<file path="src/rtl/mem_writeback_sequencer.sv">
// Copies 1..16 consecutive data-memory words into the register file write port on a memtoreg load.
// Latency: READ_LAT+1 cycles per word; done pulses one cycle after the last write.
// No backpressure: start is ignored while a transfer runs; WB_REG0_PROTECT_EN suppresses writes to r0.
module mem_writeback_sequencer #(
   parameter int DATA_W   = 16,
   parameter int ADDR_W   = 4,
   parameter int READ_LAT = 1
) (
   input  logic              clock,
   input  logic              clear_n,
   input  logic              start,
   input  logic              memtoreg,
   input  logic              abort,
   input  logic [ADDR_W-1:0] mem_base,
   input  logic [ADDR_W-1:0] reg_base,
   input  logic [ADDR_W-1:0] len,
   output logic [ADDR_W-1:0] mem_raddr,
   input  logic [DATA_W-1:0] mem_rdata,
   output logic [DATA_W-1:0] reg_wdata,
   output logic [ADDR_W-1:0] reg_waddr,
   output logic              reg_load,
   output logic              busy,
   output logic              done
);

   localparam int LAT_W = (READ_LAT > 1) ? $clog2(READ_LAT) : 1;

   typedef enum logic [1:0] {IDLE, ADDR, WRITE, DONE} state_t;

   state_t            state, state_nxt;
   logic [ADDR_W-1:0] mem_addr, reg_addr, len_q, word_cnt;
   logic [LAT_W-1:0]  lat_cnt;
   logic              lat_last, accept, capture, advance;

   assign lat_last  = (lat_cnt == LAT_W'(READ_LAT - 1));
   assign mem_raddr = mem_addr;

   always_comb begin
      state_nxt = state;
      accept    = 1'b0;
      capture   = 1'b0;
      advance   = 1'b0;
      reg_load  = 1'b0;
      busy      = 1'b0;
      done      = 1'b0;
      case (state)
         IDLE: begin
            if (start && memtoreg) begin
               accept    = 1'b1;
               state_nxt = ADDR;
            end
         end
         ADDR: begin
            busy = 1'b1;
            if (abort) begin
               state_nxt = IDLE;
            end else if (lat_last) begin
               capture   = 1'b1;
               state_nxt = WRITE;
            end
         end
         WRITE: begin
            busy    = 1'b1;
            advance = 1'b1;
`ifdef WB_REG0_PROTECT_EN
            reg_load = (reg_waddr != '0);
`else
            reg_load = 1'b1;
`endif
            // an abort here lets the write already on the port finish
            if (abort)                  state_nxt = IDLE;
            else if (word_cnt == len_q) state_nxt = DONE;
            else                        state_nxt = ADDR;
         end
         DONE: begin
            done      = 1'b1;
            state_nxt = IDLE;
         end
         default: state_nxt = IDLE;
      endcase
   end

   always_ff @(posedge clock) begin
      if (!clear_n) state <= IDLE;
      else          state <= state_nxt;
   end

   always_ff @(posedge clock) begin
      if (!clear_n) begin
         mem_addr  <= '0;
         reg_addr  <= '0;
         len_q     <= '0;
         word_cnt  <= '0;
         lat_cnt   <= '0;
         reg_wdata <= '0;
         reg_waddr <= '0;
      end else begin
         if (accept) begin
            mem_addr <= mem_base;
            reg_addr <= reg_base;
            len_q    <= len;
            word_cnt <= '0;
         end
         // counts only while lingering in ADDR waiting for read data
         if (state == ADDR && state_nxt == ADDR) lat_cnt <= lat_cnt + LAT_W'(1);
         else                                    lat_cnt <= '0;
         if (capture) begin
            reg_wdata <= mem_rdata;
            reg_waddr <= reg_addr;
         end
         if (advance) begin
            mem_addr <= mem_addr + ADDR_W'(1);
            reg_addr <= reg_addr + ADDR_W'(1);
            word_cnt <= word_cnt + ADDR_W'(1);
         end
      end
   end

endmodule

</file>
<file path="config.mk">
export PLATFORM = ihp-sg13g2
export DESIGN_NAME = mem_writeback_sequencer
export DESIGN_NICKNAME = d
export VERILOG_FILES = /design/src/rtl/mem_writeback_sequencer.sv
export SDC_FILE = /design/constraint.sdc
export NUM_CORES = 1
export LEC_CHECK = 0
export ABC_AREA = 1
export BUFFER_PORTS_ARGS = -buffer_cell sg13g2_buf_2
export CORE_ASPECT_RATIO = 1.1
export CORE_MARGIN = 17
export CORE_UTILIZATION = 30
export CTS_CLUSTER_SIZE = 5
export DETAILED_ROUTE_END_ITERATION = 6
export SLEW_MARGIN = 20
export SYNTH_ARGS = -nofsm -noshare
export SYNTH_HDL_FRONTEND = slang
export SYNTH_SLANG_ARGS = --single-unit
export TNS_END_PERCENT = 5
</file>
<file path="constraint.sdc">
create_clock -name clock -period 0.92 [get_ports clock]
set_input_delay 0.092 -clock clock [delete_from_list [all_inputs] [get_ports clock]]
set_output_delay 0.092 -clock clock [all_outputs]
set_load 0.1 [all_outputs]
</file>
---- Word-level counts from Yosys, hierarchy flattened ----
Index checks and enable logic that the tools add are counted.
W data, S select, Z words.
operators by class
  reductions and logical operators ........ 6
  equal/unequal tests ..................... 5
  muxes and demuxes ....................... 20
  add/subtract/negate cells ............... 4
operators by type and width
  kind                   number
  $mux W4                6
  $add A4 B1 Y4 const B  3
  $mux W2                5
  $mux W1                8
  $pmux W2 S4            1
  $eq A2 B1 Y1 const B   2
  $eq A2 B2 Y1 const B   2
  $eq A4 B4 Y1           1
  $logic_and A1 B1 Y1    2
  $logic_not A2 Y1       1
  $reduce_and A2 Y1      1
  $reduce_bool A2 Y1     1
  $reduce_or A2 Y1       1
  $add A1 B1 Y1 const B  1
word-level totals
  register bits after elaboration ......... 39
  bits of input ports ..................... 33
  logic and storage cells ................. 43

---- Depth between registers and ports, before layout ----
Gate-level depths: netlist of the first run.
  word-level depth ........................ 7
  mapped depth ............................ 8
  depth with buffers taken out ............ 8

---- Least setup slack after synthesis of the first run ----
No wires, ideal clock.
  kind .................................... flip-flop to flip-flop
  start ................................... reg state[1]
  end ..................................... reg mem_addr[1] (netlist: mem_raddr[1])
  data arrival time ....................... 946 ps
  clock period less this slack ............ 1072 ps
  path slack .............................. -152 ps
  required time ........................... 794 ps
  stages on the path, launching flop included .. 6
  cells stage by stage .................... dfrbpq_1 -> inv_1 -> nor2_2 -> nand2_1 -> a21oi_1 -> nor3_1
between the ends
  longest elaborated chain between the ends .. 3
  elaborated cells on any way between the ends .. 6
RTL lines
  what                                                  line  text
  from (decl)                                           30    state_t state, state_nxt;
  from (signal assigned)                                85    else state <= state_nxt;
  $eq A2 B2 Y1 (*)                                      --
  $mux W1 (*)                                           --
  via reg_load                                          21    output logic reg_load,
  $mux W4 / $reduce_bool A2 Y1 (equally long branches)  --
  to (signal assigned)                                  99    mem_addr <= mem_base;
  to (signal assigned)                                  112   mem_addr <= mem_addr + ADDR_W'(1);
  to (decl)                                             31    logic [ADDR_W-1:0] mem_addr, reg_addr, len_q, word_cnt;
The timed path passes the listed nets; every way through them passes the cells marked *.
A chain may end at the register's enable or synchronous reset.

---- Worst setup path in the final report of the first run ----
  start ................................... reg state[0]
  end ..................................... out busy
between the ends
  longest elaborated chain between the ends .. 3
  elaborated cells on any way between the ends .. 4
RTL lines
  what                                                 line  text
  $eq A2 B1 Y1 / $eq A2 B2 Y1 (equally long branches)  46    case (state)
  $reduce_or A2 Y1 (no source line) (*)                --
  $mux W1 (*)                                          46
  to (decl)                                            22    output logic busy,
Mark *: on every way between the ends. The rest lies on a longest branch, timed or not.

==> results of run 1 <==
[layout make-up]
class,count,share of cell area [%]
clock buffer,15,3.76
sequential,39,41.3
inverter,39,4.74
tie,40,6.27
multi-input combinational,132,26.2
clock inverter,1,0.118
timing repair buffer,83,17.6
[power groups by stage]
stage / Sequential (uW) / Clock, uW / Combinational (uW)
6_report: 2390 / 850 / 365
5_1_grt: 2390 / 960 / 396
4_1_cts: 2390 / 883 / 360
3_5_place_dp: 2420 / 0 / 351
3_3_place_gp: 2420 / 0 / 347
2_1_floorplan: 2520 / 0 / 136
[cell families after synthesis]
group           count (synthesis)  share of synthesized area, %
other cells                     2                         0.420
simple gates                   60                          15.0
xor+xnor                        4                          1.68
buf+inv                        50                          9.50
compound gates                 68                          18.1
flops                          39                          55.3
[metrics by stage]
step | hold WS (ns) | setup TNS [ns] | power [uW] | cell area (um^2)
6_report | 0.0377 | 0 | 3600 | 4630
3_5_place_dp | 0.278 | -0.0638 | 2770 | 4330
2_1_floorplan | 0.206 | -0.672 | 2650 | 3740
4_1_cts | 0.0340 | -0.0241 | 3630 | 4570
5_1_grt | 0.0198 | -0.652 | 3750 | 4630
3_3_place_gp | 0.275 | 0 | 2760 | 4330
[placed cells by master (no fill, tap or decap), types with 2 or more instances in the layout]
master,Yosys,routed
sg13g2_nand3_1,8,8
sg13g2_o21ai_1,29,29
sg13g2_buf_2,5,61
sg13g2_buf_8,0,5
sg13g2_nor2b_1,5,5
sg13g2_nand2b_1,4,3
sg13g2_tiehi,1,39
sg13g2_nand2_1,12,11
sg13g2_buf_4,3,12
sg13g2_dfrbpq_2,0,2
sg13g2_xnor2_1,4,4
sg13g2_a21oi_1,36,36
sg13g2_nor2_1,15,15
sg13g2_nand3b_1,3,3
sg13g2_nor2_2,3,3
sg13g2_nand2_2,3,4
sg13g2_buf_1,3,20
sg13g2_inv_1,38,38
sg13g2_nor3_1,6,6
sg13g2_dfrbpq_1,39,37
sg13g2_a22oi_1,2,2
[registers in the layout, indices dropped and copies added, names as in the netlist]
| signal | cells |
|---|---|
| reg_wdata | 16 |
| len_q | 4 |
| mem_raddr | 4 |
| reg_addr | 4 |
| reg_waddr | 4 |
| word_cnt | 4 |
| state | 2 |
| lat_cnt | 1 |
[metal layers]
metal	wire [um]	global-route usage (%)	part of all wire, %
Metal5	0	0	0
Metal4	27	0	0.38
Metal3	3260	7.80	46
Metal2	3870	12.7	54
[path summary, 6_finish.rpt]
check / slack [ns] / startpoint / end
worst max-delay path: 0.009 / state[0] / busy
worst min-delay path: 0.04 / mem_base[1] / mem_raddr[1]
worst max register to register: 0.03 / state[1] / reg_addr[2]
worst min register to register: 0.29 / reg_wdata[13] / reg_wdata[13]
[critical path, cell delays in order, from the launching register on]
cell and delay, ns:
sg13g2_dfrbpq_2 0.21, sg13g2_inv_4 0.03, sg13g2_nor2_2 0.05, sg13g2_buf_2 0.08
sg13g2_nand2b_2 0.09, sg13g2_buf_8 0.11
[what timing repair did]
action | CTS | global route
setup buffers | 2 | 1
gates resized for setup | 7 | 11
setup endpoints to repair | 12 | 38
pin swaps | 1 | 4
==> flow_summary_export.csv, run 1 <==
group,metric,value,unit
sta,worst_max_slew_pin_slew,0.216,ns
logic_synthesis,synthMostInstantiatedCell,"sg13g2_dfrbpq_1",
pwr,power.combinational.fraction,10.1,%
floorplan,die_y,147,um
critical_path,critPathCaptureType,"output pin",
routing,wirelength,7150,um
place,gpl.final_weighted_congestion,0.470,
cts,path_clk_slew,0.04,ns
critical_path,worstPathArrival,0.82,ns
final_layout,stdcell_count,349,
final_layout,drive_above_1_share,26.1,%
pwr,share_of_total_power_in_sequential_cells,66.3,%
sta,max_freq,1.10,GHz
global_route,grt_antenna_before_repair,0,
final_layout,syn2layout_area_growth,34.0,%
place,placed_cells,330,
pwr,p_int,2910,uW
critical_path,timing_worst_setup_path_type,"register to output pin",
routing,detailedRoute.firstPassIterationCount,4,
logic_synthesis,synth_flop_cell,"sg13g2_dfrbpq_1",
critical_path,critical_path_required,0.83,ns
routing,detailroute.via_count,1685,
place,pre_cts_slack,-0.0142,ns
routing,detail_route.iter0.violations,95,
critical_path,critical_path.startpoint_type,"register",
final_layout,antenna_cells_inserted,0,
logic_synthesis,yosysWarningCount,1,
logic_synthesis,netlist.area_leader.share,55.3,%
floorplan,ios,60,
hold_path,hold_path.class,"input pin to register",
logic_synthesis,postSynthCellCount,223,
final_layout,count_of_fill_cells_added_during_filler_insertion,742,
place,dp_hpwl,5590,um
routing,viasPerCell,4.83,
logic_synthesis,synth_area_leaders,"sg13g2_dfrbpq_1 55%, sg13g2_a21oi_1 9.4%, sg13g2_o21ai_1 7.6%",
cts,post_cts_hold_buffer_count,0,
final_layout,fin_nets,377,
cts,worstSkewPairLatency,0.23,ns
pwr,vdd.ir_drop.worst,0.00887,V
critical_path,critical_path_peak_fanout,3,
floorplan,core,11200,um^2
sta,fanout_violations,0,
logic_synthesis,postSynthRegisterBits,39,
sta,setup_repair_after_global_routing_missed_its_margin,"yes",
logic_synthesis,avgSynthCellArea,15.5,um^2
hold_path,worst_hold_path.num_cells,3,
pwr,switching_power,691,uW
critical_path,r2r.worst_path.cells,7,
sta,layout_skew,0.00552,ns
pwr,cellPowerDensity,778,nW/um^2
place,io_buffers,59,
routing,drt_drc_violations_left,0,
sta,timing_max_transition_violations_final,0,
global_route,gr-usage-all-layers,5.02,%
logic_synthesis,synth.lib_cells_used.distinct,23,
global_route,grt_pass1_wl,11000,um
routing,routed_wire_length_per_instance,20.5,um
flow_run,maxcap_viol_count,0,
sta,postLayoutSetupSlackWorst,0.00909,ns
logic_synthesis,leading_post_synthesis_cells_by_instance_count,"39 x sg13g2_dfrbpq_1, 38 x sg13g2_inv_1, 36 x sg13g2_a21oi_1",
cts,tritoncts,"done",
final_layout,area.sequential,1910,um^2
sta,fin_crit_sh,99.0,%
sta,setup_viol,0,
final_layout,finalCoreUtilization,41.5,%
sta,timing_hold_violations_final,0,
global_route,first_global_vias,1760,
cts,cts.sink_count,39,
pwr,total_leakage_power,0.421,uW
floorplan,placement_rows,29,
floorplan,die_span_x,136,um
sta,slew-limit-headroom,91.4,%
logic_synthesis,seq_area_frac_synth,55.3,%
cts,clk_path_buf_depth,2,
routing,antenna_left,0,
cts,cts_buffers,9,
final_layout,multi_input_area,1210,um^2
logic_synthesis,synth_largest_area_cell,"sg13g2_dfrbpq_1",
pwr,power_switching_share,19.2,%
floorplan,initial_utilization,31.0,%
cts,cts_root_buffer,"sg13g2_buf_4",
cts,h-tree-depth,3,
outcome,status,"completed",
pwr,clockPowerShare,23.6,%
logic_synthesis,synth_area,3460,um^2
sta,final.min_clock_period,0.911,ns
floorplan,dieArea,20000,um^2
global_route,overall_overflow_remaining_after_global_route,0,
global_route,pin_count_of_the_biggest_net_entering_global_routing,9,
floorplan,tapcell.inserted,0,
(Power assumes the default switching activity.)
==> run 2, diff against run 1 <==
- RECOVER_POWER: default -> 25
- clock period: 0.92 -> 0.8 ns (I/O delays scaled with it)
==> run 2 against run 1 <==
  * The flow now finishes with violations (negative setup slack)
  * Critical path type unchanged
  * Register-to-register slack got worse by 0.13 ns
  * Final area is 5.4% higher
  * Largest power group unchanged
  * Via count increased by 2.8%
  * First-iteration DRC count decreased by 9.5%
  * Utilization is 2.2 points higher
  * Clock-buffer cell count stayed put
  * Hold slack worse by 0.0093 ns
  * Largest cell class unchanged
  * Sequential power is 15% higher
  * Critical endpoint unchanged
  * Worst setup slack worse by 0.11 ns
==> flow_summary_export.csv, run 2 (synthesis gave the netlist of run 1 again) <==
group,metric,value,unit
cts,worstSkewPairLatency,0.23,ns
routing,detail_route.iter0.violations,86,
critical_path,critical_path_peak_fanout,2,
final_layout,registers.top_by_ff_count,"reg_wdata",
floorplan,initial_utilization,31.0,%
floorplan,die_y,147,um
global_route,gr-usage-all-layers,5.15,%
hold_path,hold_path.class,"input pin to register",
critical_path,critical_path_required,0.72,ns
routing,drt_drc_violations_left,0,
critical_path,crit_path_cell_trace,"inv_4 > nor2_2 > buf_2 > nand2b_2 > buf_16",
final_layout,fin_nets,391,
critical_path,critPathCaptureType,"output pin",
cts,tritoncts,"done",
routing,detailroute.via_count,1732,
final_layout,layout_common_cells,"60 x sg13g2_buf_2, 39 x sg13g2_tiehi, 38 x sg13g2_inv_1",
global_route,first_global_vias,1796,
global_route,overall_overflow_remaining_after_global_route,0,
place,io_buffers,59,
sta,setup_viol,35,
global_route,pin_count_of_the_biggest_net_entering_global_routing,9,
final_layout,syn2layout_area_growth,41.2,%
outcome,status,"finished, violations left",
final_layout,count_of_fill_cells_added_during_filler_insertion,715,
global_route,grt_antenna_before_repair,0,
critical_path,timing_worst_setup_path_type,"register to output pin",
routing,viasPerCell,4.77,
final_layout,mostFrequentLayoutCell,"sg13g2_buf_2",
floorplan,core,11200,um^2
final_layout,largest_register_ffs,16,
cts,cts_buffers,9,
sta,timing_hold_violations_final,0,
floorplan,placement_rows,29,
place,dp_hpwl,5690,um
sta,fanout_violations,0,
sta,layout_skew,0.00617,ns
sta,slew-limit-headroom,91.1,%
flow_run,maxcap_viol_count,0,
critical_path,cpPeakStageDelay,0.21,ns
outcome,failed_checks,"negative setup slack",
global_route,grt_pass1_wl,11300,um
sta,postLayoutSetupSlackWorst,-0.102,ns
pwr,total_leakage_power,0.413,uW
routing,wirelength,7230,um
critical_path,worstPathArrival,0.82,ns
critical_path,crit_path_top_delay_cell,"sg13g2_dfrbpq_2",
sta,whs,0.0284,ns
final_layout,antenna_cells_inserted,0,
place,pre_cts_slack,-0.121,ns
floorplan,die_span_x,136,um
pwr,cellPowerDensity,853,nW/um^2
critical_path,critical_path.startpoint_type,"register",
cts,path_clk_slew,0.04,ns
floorplan,dieArea,20000,um^2
floorplan,ios,60,
floorplan,tapcell.inserted,0,
cts,clk_path_buf_depth,2,
sta,worst_max_slew_pin_slew,0.224,ns
sta,max_freq,1.11,GHz
pwr,vdd.ir_drop.worst,0.0126,V
routing,routed_wire_length_per_instance,19.9,um
final_layout,drive_above_1_share,28.4,%
sta,timing_max_transition_violations_final,0,
routing,antenna_left,0,
place,gpl.final_weighted_congestion,0.470,
cts,cts_root_buffer,"sg13g2_buf_4",
sta,final.min_clock_period,0.902,ns
routing,detailedRoute.firstPassIterationCount,4,
sta,setup_repair_after_global_routing_missed_its_margin,"yes",
sta,fin_crit_sh,113,%
cts,cts.sink_count,39,
cts,h-tree-depth,3,
-- run 2: path summary, 6_finish.rpt --
check	from	endpoint	cells after the start	slack, ns
min reg2reg	reg_waddr[0]	reg_waddr[0]	2	0.29
min	mem_base[0]	mem_raddr[0]	3	0.03
max	state[0]	busy	5	-0.10
max reg2reg	state[0]	mem_raddr[1]	8	-0.10
-- run 2: what timing repair did --
item | 4_1_cts | 5_1_grt
hold buffers | 0 | 0
endpoints found under the setup margin | 42 | 43
gates cloned | 0 | 0
pin swaps | 2 | 3
setup buffers | 5 | 1
resized for setup | 15 | 8
-- run 2: worst max-delay path, delay by kind of cell (launching register included) --
family,cells,cell delay [ns]
buf+inv,3,0.22
flops,1,0.21
simple gates,2,0.17
-- run 2: cell type report --
class                           instances  area, um^2  area share [%]
Clock buffer                           15         174            3.57
Clock inverter                          1        5.44           0.112
Inverter                               39         220            4.50
Multi-Input combinational cell        132        1230            25.3
Sequential cell                        39        1910            39.2
Tie cell                               40         290            5.95
Timing Repair Buffer                   97        1040            21.4
-- run 2: per-layer routing --
layer   wire (um)  global-route usage [%]
Metal2       4040                    13.2
Metal3       3140                    7.86
Metal5          0                       0
Metal4         53                       0
-- run 2: power by group --
group / switching [uW] / internal, uW
Sequential: 29.9 / 2720
Combinational: 293 / 164
Clock: 461 / 500
-- run 2: metrics by stage --
| stage | util [%] | TNS (ns) | instance area [um^2] | instances | total power, uW |
|---|---|---|---|---|---|
| floorplan | - | -2.16 | 3740 | 261 | 3050 |
| global placement | 40.7 | -1.61 | 4540 | 341 | 3210 |
| detailed placement | 40.7 | -2.19 | 4540 | 341 | 3210 |
| CTS | 43.2 | -2.15 | 4820 | 362 | 4200 |
| global route | 43.8 | -4.39 | 4880 | 363 | 4330 |
| finish | 43.8 | -1.92 | 4880 | 363 | 4160 |
